File: src/rtl/mem_stage_ctrl.sv
// mem_stage_ctrl
//   Memory-stage controller. Consumes the EX/MEM pipeline register, resolves
//   branches, runs loads/stores over a multi-cycle req/ack data-memory
//   handshake, stalls the upstream pipeline while an access is outstanding,
//   and holds the MEM/WB pipeline register.
// Ports
//   clk, reset (synchronous, active-low)
//   EX/MEM inputs : mem_to_reg_in, reg_write_en_in, mem_read_in, mem_write_in,
//                   branch_in, z_flag_in, pc_next_in, alu_out_in, data_in, rd_in
//   Data memory   : dmem_req, dmem_we, dmem_addr, dmem_wdata (out),
//                   dmem_rdata, dmem_ack (in)
//   Control       : stall, pc_src, branch_target, mem_err (sticky timeout flag)
//   MEM/WB        : mem_to_reg_out, reg_write_en_out, read_data_out,
//                   alu_result_out, rd_out
module mem_stage_ctrl #(
  parameter int XLEN           = 64,
  parameter int TIMEOUT_CYCLES = 16
) (
  input  logic            clk,
  input  logic            reset,
  input  logic            mem_to_reg_in,
  input  logic            reg_write_en_in,
  input  logic            mem_read_in,
  input  logic            mem_write_in,
  input  logic            branch_in,
  input  logic            z_flag_in,
  input  logic [XLEN-1:0] pc_next_in,
  input  logic [XLEN-1:0] alu_out_in,
  input  logic [XLEN-1:0] data_in,
  input  logic [4:0]      rd_in,
  output logic            dmem_req,
  output logic            dmem_we,
  output logic [XLEN-1:0] dmem_addr,
  output logic [XLEN-1:0] dmem_wdata,
  input  logic [XLEN-1:0] dmem_rdata,
  input  logic            dmem_ack,
  output logic            stall,
  output logic            pc_src,
  output logic [XLEN-1:0] branch_target,
  output logic            mem_err,
  output logic            mem_to_reg_out,
  output logic            reg_write_en_out,
  output logic [XLEN-1:0] read_data_out,
  output logic [XLEN-1:0] alu_result_out,
  output logic [4:0]      rd_out
);

  localparam int CW = (TIMEOUT_CYCLES > 2) ? $clog2(TIMEOUT_CYCLES) : 1;
  localparam logic [CW-1:0] LAST_CNT = CW'(TIMEOUT_CYCLES - 1);

  typedef enum logic {IDLE, BUSY} state_t;

  state_t        state;
  logic [CW-1:0] cnt;
  logic          access;
  logic          in_idle;
  logic          in_busy;
  logic          timeout_hit;

  assign access      = mem_read_in | mem_write_in;
  assign in_idle     = (state == IDLE);
  assign in_busy     = (state == BUSY);
  // An ack arriving in the last allowed cycle takes priority over the timeout.
  assign timeout_hit = in_busy & ~dmem_ack & (cnt == LAST_CNT);

  // Combinational controls are held low while reset is asserted so the
  // pipeline sees a quiet stage regardless of what EX/MEM presents.
  assign stall         = reset & ((in_idle & access) |
                                  (in_busy & ~dmem_ack & ~timeout_hit));
  assign pc_src        = reset & branch_in & z_flag_in & in_idle;
  assign branch_target = pc_next_in;

  always_ff @(posedge clk) begin
    if (!reset) begin
      state            <= IDLE;
      cnt              <= '0;
      dmem_req         <= 1'b0;
      dmem_we          <= 1'b0;
      dmem_addr        <= '0;
      dmem_wdata       <= '0;
      mem_err          <= 1'b0;
      mem_to_reg_out   <= 1'b0;
      reg_write_en_out <= 1'b0;
      read_data_out    <= '0;
      alu_result_out   <= '0;
      rd_out           <= '0;
    end else begin
      case (state)
        IDLE: begin
          if (access) begin
            // Launch the access; store wins if both read and write are set.
            dmem_req         <= 1'b1;
            dmem_we          <= mem_write_in;
            dmem_addr        <= alu_out_in;
            dmem_wdata       <= data_in;
            cnt              <= '0;
            state            <= BUSY;
            reg_write_en_out <= 1'b0;
          end else begin
            mem_to_reg_out   <= mem_to_reg_in;
            reg_write_en_out <= reg_write_en_in;
            alu_result_out   <= alu_out_in;
            rd_out           <= rd_in;
          end
        end
        BUSY: begin
          if (dmem_ack || timeout_hit) begin
            // EX/MEM was frozen during BUSY, so its fields still describe
            // the instruction that owns this access.
            mem_to_reg_out   <= mem_to_reg_in;
            alu_result_out   <= alu_out_in;
            rd_out           <= rd_in;
            reg_write_en_out <= dmem_ack ? reg_write_en_in : 1'b0;
            if (!dmem_we) begin
              read_data_out <= dmem_ack ? dmem_rdata : '0;
            end
            if (!dmem_ack) begin
              mem_err <= 1'b1;
            end
            dmem_req <= 1'b0;
            cnt      <= '0;
            state    <= IDLE;
          end else begin
            cnt              <= cnt + 1'b1;
            reg_write_en_out <= 1'b0;
          end
        end
        default: state <= IDLE;
      endcase
    end
  end

endmodule

File: config.mk
export PLATFORM = ihp-sg13g2
export DESIGN_NAME = mem_stage_ctrl
export DESIGN_NICKNAME = d
export VERILOG_FILES = /design/src/rtl/mem_stage_ctrl.sv
export SDC_FILE = /design/constraint.sdc
export NUM_CORES = 1
export LEC_CHECK = 0
export ABC_AREA = 0
export BUFFER_PORTS_ARGS = -buffer_cell sg13g2_buf_2
export CAP_MARGIN = 20
export CORE_MARGIN = 20
export CORE_UTILIZATION = 35
export CTS_BUF_LIST = sg13g2_buf_2 sg13g2_buf_4 sg13g2_buf_8
export CTS_CLUSTER_DIAMETER = 50
export CTS_CLUSTER_SIZE = 8
export DETAILED_ROUTE_END_ITERATION = 12
export PLACE_DENSITY = 0.66
export SKIP_LAST_GASP = 1
export SYNTH_ARGS = -nofsm -noshare
export SYNTH_HDL_FRONTEND = slang
export SYNTH_SLANG_ARGS = --single-unit
File: constraint.sdc
create_clock -name clk -period 1.2 [get_ports clk]
set_clock_uncertainty 0.05 [all_clocks]
set_input_delay 0.24 -clock clk [delete_from_list [all_inputs] [get_ports clk]]
set_output_delay 0.24 -clock clk [all_outputs]
set_load 0.1 [all_outputs]
==> reports/qor.yml, run 1 <==
outcome:
  outcome: "finished with violations"
  violations: "negative setup slack"
routing:
  detail_route.wl_per_cell_um: 30.22
  via_per_inst: 5.402
  vias: 11955
  metal4_length_um: 1225
  drt_iter0_markers: 563
  drt_pass1_iterations: 5
  metal3WireLength_um: 32840
  detail-route-antenna-nets: 0
  drc_errors: 0
  metal2_length_um: 32810
  drt-total-wl_um: 66880
place:
  post_dp_cell_area_um2: 30840
  dp_slack_ns: -0.2157
  portBuffers: 473
  dp.cells: 2098
  dp_hpwl_um: 55220
  place_congestion: 0.6214
synthesis:
  synth_top_area_frac: 0.5684
  synthCells: 1299
  syn-cell-area_um2: 23360
  ys_ff_latch: 271
  synth.area.top_cells: "dfrbpq_1 (57%), o21ai_1 (7.6%), and2_1 (5.4%)"
  netlist-cell-type-count: 29
  avgSynthCellArea_um2: 17.98
  yosysTopAreaCell: "dfrbpq_1"
  synth_warnings: 1
  seq_area_frac_synth: 0.5684
critical_path:
  cp_max_fo: 2
  cp-start-kind: "register"
  crit_required_ns: 0.91
  max_stage_delay_ns: 0.18
  crit_chain: "nand4_1, buf_2, a21oi_2, nor3_2, buf_16"
  crit_arrival_ns: 1.01
  end_kind: "output port"
  crit_type: "reg2out"
  cpMaxStageDelayCell: "dfrbpq_1"
cts:
  clock-sinks: 271
  cts_tree: "built"
  clk_pin_slew_ns: 0.03
  insertion_delay_ns: 0.30
  clk_path_buf_depth: 3
  cts-root-buf: "buf_8"
  h-tree-depth: 3
  cts_buffers: 58
power:
  p_total_mw: 25.34
  leakage_nw: 2231
  cellPowerDensity_nw_per_um2: 759.8
  peakVddDrop_mv: 27.78
die:
  tap_cells: 0
  die_w_um: 298.3
  die_y_um: 298.3
  die_area_um2: 89010
  core_area_um2: 65280
  start_util: 0.3578
  rows: 67
  ios: 602
sta:
  fin_hold_ws_ns: 0.04627
  clock.fmax_mhz: 771.4
  setup_viol: 78
  maxSlewHeadroom: 0.8974
  drv_fanout: 0
  tns_ns: -1.677
  rsz0062_at_grt: "true"
  tightestPinTransition_ns: 0.2572
  period_needed_ns: 1.296
  finalCritPeriodShare: 1.080
  hold_violations: 0
  fin_ws_ns: -0.09636
  slew_viol_final: 0
global_routing:
  grt_pass1_vias: 12699
  grt_pass1_wl_um: 95860
  grt_usage: 0.09433
  antenna_found_initial: 0
  grt_max_degree: 9
  grt-ovfl-total: 0
finish:
  drive_above_1_share: 0.3366
  fillers: 3747
  synthToLayoutAreaGrowth_pct: 42.81
  stdcell_area_um2: 33360
  num-nets-final: 2441
  layoutNonFillerInstCount: 2213
  antenna_cells: 0
  fin_util: 0.5110
job:
  drv_cap: 0
hold_path:
  hold_path.class: "in2reg"
[final timing paths]
kind | from | end | slack [ns] | cells after the start
max | cnt[3] | stall | -0.1 | 5
min | reg_write_en_in | reg_write_en_out | 0.05 | 3
max reg2reg | cnt[3] | read_data_out[36] | -0.08 | 9
min reg2reg | mem_err | mem_err | 0.23 | 2
[logic make-up after synthesis]
group,Yosys count,share of synthesized area
and+or+nand+nor,418,0.1637
AOI/OAI and AO/OA,335,0.1306
DFF,271,0.5684
buffers and inverters,204,0.07838
muxes,70,0.05857
other,1,0.0003107
[where the power goes]
| part | switching [mW] | internal, mW |
|---|---|---|
| registers | 0.228 | 12.9 |
| clock network | 2.88 | 4.70 |
| logic | 3.19 | 1.41 |
[state kept, by name, summed over array words and instances, names as in the netlist]
name,cells
read_data_out,64
rd_out,5
mem_to_reg_out,1
dmem_wdata,64
in_busy,1
dmem_addr,64
mem_err,1
cnt,4
dmem_we,1
alu_result_out,64
dmem_req,1
reg_write_en_out,1
[layout make-up]
type / instances / area (µm²) / area share
Clock inverter: 27 / 208.7 / 0.006255
Inverter: 5 / 47.17 / 0.001414
Clock buffer: 75 / 1769 / 0.05303
Sequential cell: 271 / 13280 / 0.3980
Tie cell: 271 / 1967 / 0.05896
Timing Repair Buffer: 741 / 7826 / 0.2346
Multi-Input combinational cell: 823 / 8263 / 0.2477
[critical path: cells and delay by family, from the launching register on]
family | cells | cell delay (ns)
flops | 1 | 0.18
simple gates | 2 | 0.22
compound gates | 1 | 0.08
buf+inv | 2 | 0.22
[layer usage]
metal,global-route usage,vias to the layer above,share of wire
Metal5,0,-,0.00016
Metal4,0.001153,4,0.018
Metal1,-,6219,-
Metal2,0.2137,5487,0.49
Metal3,0.1668,245,0.49
[Yosys cell counts (all sizes together)]
cell type and n:
nand2 68, mux2 70, nor2 2, dfrbpq 271, o21ai 196, a21oi 136, nor3 4, nand4 66
inv 5, and2 140, nand3 128, nand3b 2, or3 2, nand2b 1, buf 199, tiehi 1
a22oi 1, or2 1, nor2b 2, a221oi 2, and4 2
[layout by cell type, fill, tap and decap left out]
| master | synthesis | final |
|---|---|---|
| inv_1 | 3 | 13 |
| dfrbpq_1 | 271 | 270 |
| and2_1 | 140 | 140 |
| nor3_1 | 3 | 2 |
| dfrbpq_2 | 0 | 1 |
| nand3_1 | 128 | 128 |
| nor2_2 | 1 | 1 |
| buf_8 | 15 | 127 |
| buf_4 | 6 | 8 |
| a21oi_1 | 136 | 135 |
| a21oi_2 | 0 | 1 |
| a22oi_1 | 1 | 1 |
| buf_1 | 141 | 152 |
| a221oi_1 | 2 | 2 |
| inv_2 | 2 | 10 |
| mux2_2 | 54 | 54 |
| buf_16 | 0 | 16 |
| nand4_1 | 66 | 66 |
| nor3_2 | 1 | 2 |
| nand2b_1 | 1 | 1 |
| o21ai_1 | 196 | 196 |
| and4_2 | 0 | 1 |
| or2_1 | 1 | 1 |
| nand2_1 | 68 | 68 |
| nor2_1 | 1 | 1 |
| buf_2 | 37 | 513 |
| inv_4 | 0 | 7 |
| nor2b_2 | 1 | 2 |
| tiehi | 1 | 271 |
| mux2_1 | 16 | 16 |
| inv_8 | 0 | 2 |
| nand3b_1 | 2 | 2 |
| and4_1 | 2 | 1 |
| or3_1 | 2 | 2 |
[repair_timing]
item / 4_1_cts / 5_1_grt
endpoints found under the setup margin: 126 / 152
pin swaps: 5 / 2
hold buffers: 0 / 0
gates resized for setup: 17 / 31
setup buffers: 7 / 6
Power figures use the tool's default switching activity.
==> run 2, diff against run 1 <==
--- a/config.mk
+++ b/config.mk
@@ -6,7 +6,7 @@
 export NUM_CORES = 1
 export LEC_CHECK = 0
 export ABC_AREA = 0
-export BUFFER_PORTS_ARGS = -buffer_cell sg13g2_buf_2
+export BUFFER_PORTS_ARGS = -buffer_cell sg13g2_buf_4
 export CAP_MARGIN = 20
 export CORE_MARGIN = 20
 export CORE_UTILIZATION = 35
@@ -15,6 +15,7 @@
 export CTS_CLUSTER_SIZE = 8
 export DETAILED_ROUTE_END_ITERATION = 12
 export PLACE_DENSITY = 0.66
+export REMOVE_ABC_BUFFERS = 1
 export SKIP_LAST_GASP = 1
 export SYNTH_ARGS = -nofsm -noshare
 export SYNTH_HDL_FRONTEND = slang
==> run 2 against run 1 <==
  * The run still ends with negative setup slack unresolved
  * Die area stayed put
  * Sequential cell count stayed put
  * Total power increased by 2.1%
  * Critical path type unchanged
  * Critical endpoint unchanged
  * Largest cell class unchanged
  * Highest routed layer unchanged
==> reports/qor.yml, run 2 (synthesized netlist as in run 1, its figures left out) <==
outcome:
  outcome: "finished with violations"
  violations: "negative setup slack"
critical_path:
  cp-start-kind: "register"
  rr_startpoint: "cnt[3]"
  end_kind: "output port"
  regToRegSetupSlack_ns: -0.07  # about the same
  ff2ff_path_depth: 7  # -2
  crit_chain: "nand4_1, buf_2, a21oi_2, nor3_2, buf_8"
  crit_arrival_ns: 1.01  # about the same
  crit_type: "reg2out"
  critPathBufInv: 2  # unchanged
  worstReg2RegEnd: "mem_to_reg_out"
  cp_max_fo: 2  # unchanged
  max_stage_delay_ns: 0.18  # about the same
  cpMaxStageDelayCell: "dfrbpq_1"
  crit_family: "buffers and inverters"
  crit_required_ns: 0.91  # about the same
die:
  rows: 67  # unchanged
  core_area_um2: 65280  # unchanged
  ios: 602  # unchanged
  tap_cells: 0  # unchanged
  start_util: 0.3578  # unchanged
  die_w_um: 298.3  # unchanged
  die_y_um: 298.3  # unchanged
  die_area_um2: 89010  # unchanged
global_routing:
  grt-ovfl-total: 0  # unchanged
  grt_max_degree: 9  # unchanged
  antenna_found_initial: 0  # unchanged
  grt_pass1_wl_um: 103300  # +7.7%
  grt_pass1_vias: 12842  # +1.1%
  grt_usage: 0.1037  # +0.009326
finish:
  fin_util: 0.5500  # +0.03905
  synthToLayoutAreaGrowth_pct: 53.72
  final_common_cell: "buf_4"
  antenna_cells: 0  # unchanged
  num-nets-final: 2436  # -0.20%
  drive_above_1_share: 0.3421  # +0.005434
  most-common-layout-cells: "buf_4 (485), tiehi (271), dfrbpq_1 (270)"
cts:
  cts-root-buf: "buf_8"
  cts_hold_buf: 0  # unchanged
  cts_tree: "built"
  h-tree-depth: 3  # unchanged
  clk_path_buf_depth: 3  # unchanged
  insertion_delay_ns: 0.30  # about the same
  clk_pin_slew_ns: 0.03  # about the same
  clock-sinks: 271  # unchanged
  cts_buffers: 59  # +1.7%
routing:
  detail_route.wl_per_cell_um: 32.96  # +9.0%
  drt_pass1_iterations: 5  # unchanged
  via_per_inst: 5.459  # +1.0%
  vias: 12064  # +0.91%
  detail-route-antenna-nets: 0  # unchanged
  drt_iter0_markers: 574  # +2.0%
  drt-total-wl_um: 72830  # +8.9%
  drc_errors: 0  # unchanged
place:
  dp_hpwl_um: 61180  # +11%
  portBuffers: 473  # unchanged
  place_congestion: 0.6196  # -0.29%
sta:
  tightestPinTransition_ns: 0.2065  # -0.05069 ns
  fin_hold_ws_ns: 0.05439  # +0.008122 ns
  finalCritPeriodShare: 1.080  # about the same
  period_needed_ns: 1.296  # -0.0005370 ns
  rsz0062_at_grt: "true"
  maxSlewHeadroom: 0.9177  # +0.02021
  hold_violations: 0  # unchanged
  setup_viol: 70  # -10%
  clock.fmax_mhz: 771.7  # about the same
  drv_fanout: 0  # unchanged
  slew_viol_final: 0  # unchanged
  fin_ws_ns: -0.09583  # +0.0005370 ns
hold_path:
  holdPathStages: 3  # unchanged
  holdCritStartpoint: "dmem_rdata[60]"
  hold_end: "read_data_out[60]"
  hold_path.class: "in2reg"
power:
  peakVddDrop_mv: 11.82  # -57%
  p_total_mw: 25.88  # +2.1%
  cellPowerDensity_nw_per_um2: 720.8  # -5.1%
  leakage_nw: 2157  # -3.3%
job:
  drv_cap: 0  # unchanged
-- run 2: changes by cell type in the layout (fill, tap and decap cells not counted), moves of 3 or more --
cell   before  now
inv_4       7   12
inv_1      13   10
buf_2     513   46
buf_4       8  485
buf_8     127  123
buf_1     152  140
-- run 2: layer usage --
layer	vias up	track usage	routed length [µm]
Metal1	6223	-	-
Metal2	5615	0.2166	33030
Metal3	194	0.1853	36420
Metal4	32	0.0009609	1003
Metal5	-	0.01275	2383
-- run 2: worst max path at each step --
| stage | startpoint | endpoint | slack [ns] | depth (start not counted) |
|---|---|---|---|---|
| 2_1_floorplan | in_busy | alu_result_out[10] | -4.77 | 3 |
| 3_3_place_gp | mem_write_in | alu_result_out[11] | -0.12 | 6 |
| 3_5_place_dp | mem_write_in | alu_result_out[11] | -0.14 | 6 |
| 4_1_cts | cnt[3] | stall | -0.12 | 5 |
| 5_1_grt | cnt[3] | stall | -0.22 | 5 |
| 6_report | cnt[3] | stall | -0.1 | 5 |
-- run 2: tightest hold or removal path, cell delays in order --
cell	delay [ns]
buf_4	0.06
nand4_1	0.04
o21ai_1	0.04
-- run 2: where the power goes --
part           switching (mW)  internal [mW]  total (mW)
combinational            3.20           1.81        5.01
clock                    2.96           4.76        7.71
sequential              0.229           12.9        13.2
-- run 2: per-stage QoR --
step,std cells,instance area [µm²],setup TNS [ns],setup WS (ns)
floorplan,1370,23520,-760.06,-4.772
global placement,2091,33320,-8.922,-0.1202
detailed placement,2094,33340,-11.31,-0.1371
CTS,2207,35730,-4.402,-0.1220
global route,2210,35910,-13.80,-0.2245
finish,2210,35910,-3.335,-0.09583
-- run 2: layout make-up --
type | count | area, µm²
fillers | 3498 | 29370
repair buffers | 735 | 10330
multi-input cells | 823 | 8261
inverters | 5 | 34.47
clock inverters | 30 | 266.7
flip-flops and latches | 271 | 13280
tie cells | 271 | 1967
clock buffers | 75 | 1769
-- run 2: what timing repair did --
item / CTS / global route
endpoints found under the setup margin: 74 / 166
setup buffers: 8 / 4
pin swaps: 4 / 2
gates resized for setup: 25 / 27
==> run 3, diff against run 2 <==
--- a/config.mk
+++ b/config.mk
@@ -9,12 +9,12 @@
 export BUFFER_PORTS_ARGS = -buffer_cell sg13g2_buf_4
 export CAP_MARGIN = 20
 export CORE_MARGIN = 20
-export CORE_UTILIZATION = 35
+export CORE_UTILIZATION = 45
 export CTS_BUF_LIST = sg13g2_buf_2 sg13g2_buf_4 sg13g2_buf_8
 export CTS_CLUSTER_DIAMETER = 50
 export CTS_CLUSTER_SIZE = 8
 export DETAILED_ROUTE_END_ITERATION = 12
-export PLACE_DENSITY = 0.66
+export PLACE_DENSITY = 0.81
 export REMOVE_ABC_BUFFERS = 1
 export SKIP_LAST_GASP = 1
 export SYNTH_ARGS = -nofsm -noshare
==> run 3 against run 2 <==
  * The flow still finishes with violations (negative setup slack)
  * Global-route usage up 2.8 points
  * Setup slack improved by 0.019 ns
  * Via count rose by 3.9%
  * Hold slack got worse by 0.0031 ns
  * Maximum frequency grew 1.5%
  * First-iteration DRC count increased by 42%
  * Utilization is 14 points higher
  * Non-clock buffer count is 11 higher
  * Count of clock-buffer cells in the layout is 10 lower
==> reports/qor.yml, run 3 (synthesized netlist as in run 1, its figures left out) <==
place:
  portBuffers: 473  # unchanged
  dp_slack_ns: -0.4580  # -0.3209 ns
  dp.cells: 2104  # +0.48%
  dp_hpwl_um: 61750  # +0.93%
  place_congestion: 0.6195  # about the same
power:
  switchingPower_mw: 6.172  # -3.3%
  leakage_nw: 1305  # -39%
  seq_power_share: 0.529  # +0.020
  p_sw_frac: 0.2477  # +0.001146
  cellPowerDensity_nw_per_um2: 706.8  # -1.9%
  peakVddDrop_mv: 20.01  # +69%
  p_int_mw: 18.75  # -3.9%
  p_comb_frac: 0.199  # +0.006
  p_clk_frac: 0.273  # -0.025
  p_total_mw: 24.92  # -3.7%
die:
  rows: 59  # -12%
  die_y_um: 267.8  # -10%
  start_util: 0.4603  # +0.1025
  ios: 602  # unchanged
  die_area_um2: 71740  # -19%
  die_w_um: 267.8  # -10%
  tap_cells: 0  # unchanged
  core_area_um2: 50740  # -22%
sta:
  drv_fanout: 0  # unchanged
  hold_violations: 0  # unchanged
  fin_ws_ns: -0.07679  # +0.01903 ns
  setup_viol: 86  # +23%
  clock.fmax_mhz: 783.2  # +1.5%
  maxSlewHeadroom: 0.9245  # +0.006849
  finalCritPeriodShare: 1.064  # -0.01586
  tightestPinTransition_ns: 0.1893  # -0.01717 ns
  rsz0062_at_grt: "true"
  slew_viol_final: 0  # unchanged
  period_needed_ns: 1.277  # -0.01903 ns
  fin_hold_ws_ns: 0.05128  # -0.003110 ns
critical_path:
  crit_type: "reg2out"
  crit_chain: "nand4_1, buf_2, a21oi_2, nor3_2, buf_8"
  crit_required_ns: 0.91  # about the same
  end_kind: "output port"
  cp_max_fo: 2  # unchanged
  cpMaxStageDelayCell: "dfrbpq_2"
  cp-start-kind: "register"
  max_stage_delay_ns: 0.18  # about the same
  crit_arrival_ns: 0.99  # -0.02 ns
routing:
  metal4_length_um: 2575  # +160%
  metal2_length_um: 36520  # +11%
  detail_route.wl_per_cell_um: 33.87  # +2.8%
  detail-route-antenna-nets: 0  # unchanged
  metal3WireLength_um: 32800  # -9.9%
  vias: 12536  # +3.9%
  drc_errors: 0  # unchanged
  drt_pass1_iterations: 5  # unchanged
  via_per_inst: 5.698  # +4.4%
  drt_iter0_markers: 814  # +42%
  drt-total-wl_um: 74510  # +2.3%
outcome:
  violations: "negative setup slack"
  outcome: "finished with violations"
global_routing:
  grt_pass1_vias: 12939  # +0.76%
  grt_pass1_wl_um: 106300  # +3.0%
  busiest_layer: "Metal2"
  grt_max_degree: 9  # unchanged
  grt_usage: 0.1318  # +0.02817
  antenna_found_initial: 0  # unchanged
  metal4_usage: 0.004122  # +0.003161
  grt_use_metal2: 0.3059  # +0.08928
  grt-ovfl-total: 0  # unchanged
  grt_util_metal3: 0.2085  # +0.02323
finish:
  drive_above_1_share: 0.3300  # -0.01208
  final_common_cell: "buf_4"
  fin_util: 0.6948  # +0.1448
  most-common-layout-cells: "buf_4 (482), tiehi (271), dfrbpq_1 (269)"
  fillers: 2239  # -36%
  antenna_cells: 0  # unchanged
  layoutNonFillerInstCount: 2200  # -0.45%
  num-nets-final: 2441  # +0.21%
  synthToLayoutAreaGrowth_pct: 50.94
cts:
  cts_tree: "built"
  clock-sinks: 271  # unchanged
  clk_path_buf_depth: 3  # unchanged
  insertion_delay_ns: 0.29  # about the same
  cts_buffers: 53  # -10%
  clk_pin_slew_ns: 0.03  # about the same
  h-tree-depth: 3  # unchanged
  cts-root-buf: "buf_8"
hold_path:
  hold_path.class: "in2reg"
job:
  drv_cap: 0  # unchanged
run 3: final timing paths:
check / cells past startpoint / slack, ns / to / from
max: 5 / -0.08 / stall / cnt[3]
min: 3 / 0.05 / reg_write_en_out / reg_write_en_in
max reg2reg: 7 / -0.05 / alu_result_out[37] / cnt[3]
min reg2reg: 2 / 0.24 / read_data_out[54] / read_data_out[54]
run 3: routing by layer:
| metal | vias up | share of wire |
|---|---|---|
| Metal5 | - | 0.035 |
| Metal3 | 389 | 0.44 |
| Metal4 | 28 | 0.035 |
| Metal2 | 5917 | 0.49 |
| Metal1 | 6202 | - |
run 3: layout make-up:
| class | count | area (µm²) | share of cell area |
|---|---|---|---|
| Timing Repair Buffer | 746 | 10030 | 0.2844 |
| Multi-Input combinational cell | 823 | 8261 | 0.2343 |
| Inverter | 5 | 34.47 | 0.0009778 |
| Tie cell | 271 | 1967 | 0.05578 |
| Clock buffer | 65 | 1533 | 0.04349 |
| Clock inverter | 19 | 156.0 | 0.004426 |
| Sequential cell | 271 | 13280 | 0.3766 |
run 3: repair_timing:
action,4_1_cts,5_1_grt
setup endpoints to repair,54,175
hold buffers,0,0
gates resized for setup,20,30
pin swaps,3,3
setup buffers,7,5
run 3: stage by stage:
step	setup TNS, ns	instance area (µm²)
2_1_floorplan	-760.06	23520
3_3_place_gp	-4.246	33040
3_5_place_dp	-12.53	33060
4_1_cts	-1.220	34930
5_1_grt	-8.407	35260
6_report	-1.425	35260
run 3: power groups by stage:
stage	registers [mW]	clock network (mW)	logic, mW
6_report	13.2	6.80	4.95
5_1_grt	13.2	7.19	5.17
4_1_cts	13.2	6.82	4.82
3_5_place_dp	13.3	0	4.76
3_3_place_gp	13.3	0	4.69
2_1_floorplan	15.2	0	1.04
run 3: worst max-delay path, delay by kind of cell, from the launching register on:
family                 cells  cell delay [ns]
AOI/OAI and AO/OA          1             0.07
buffers and inverters      2             0.23
DFF                        1             0.18
and+or+nand+nor            2             0.20
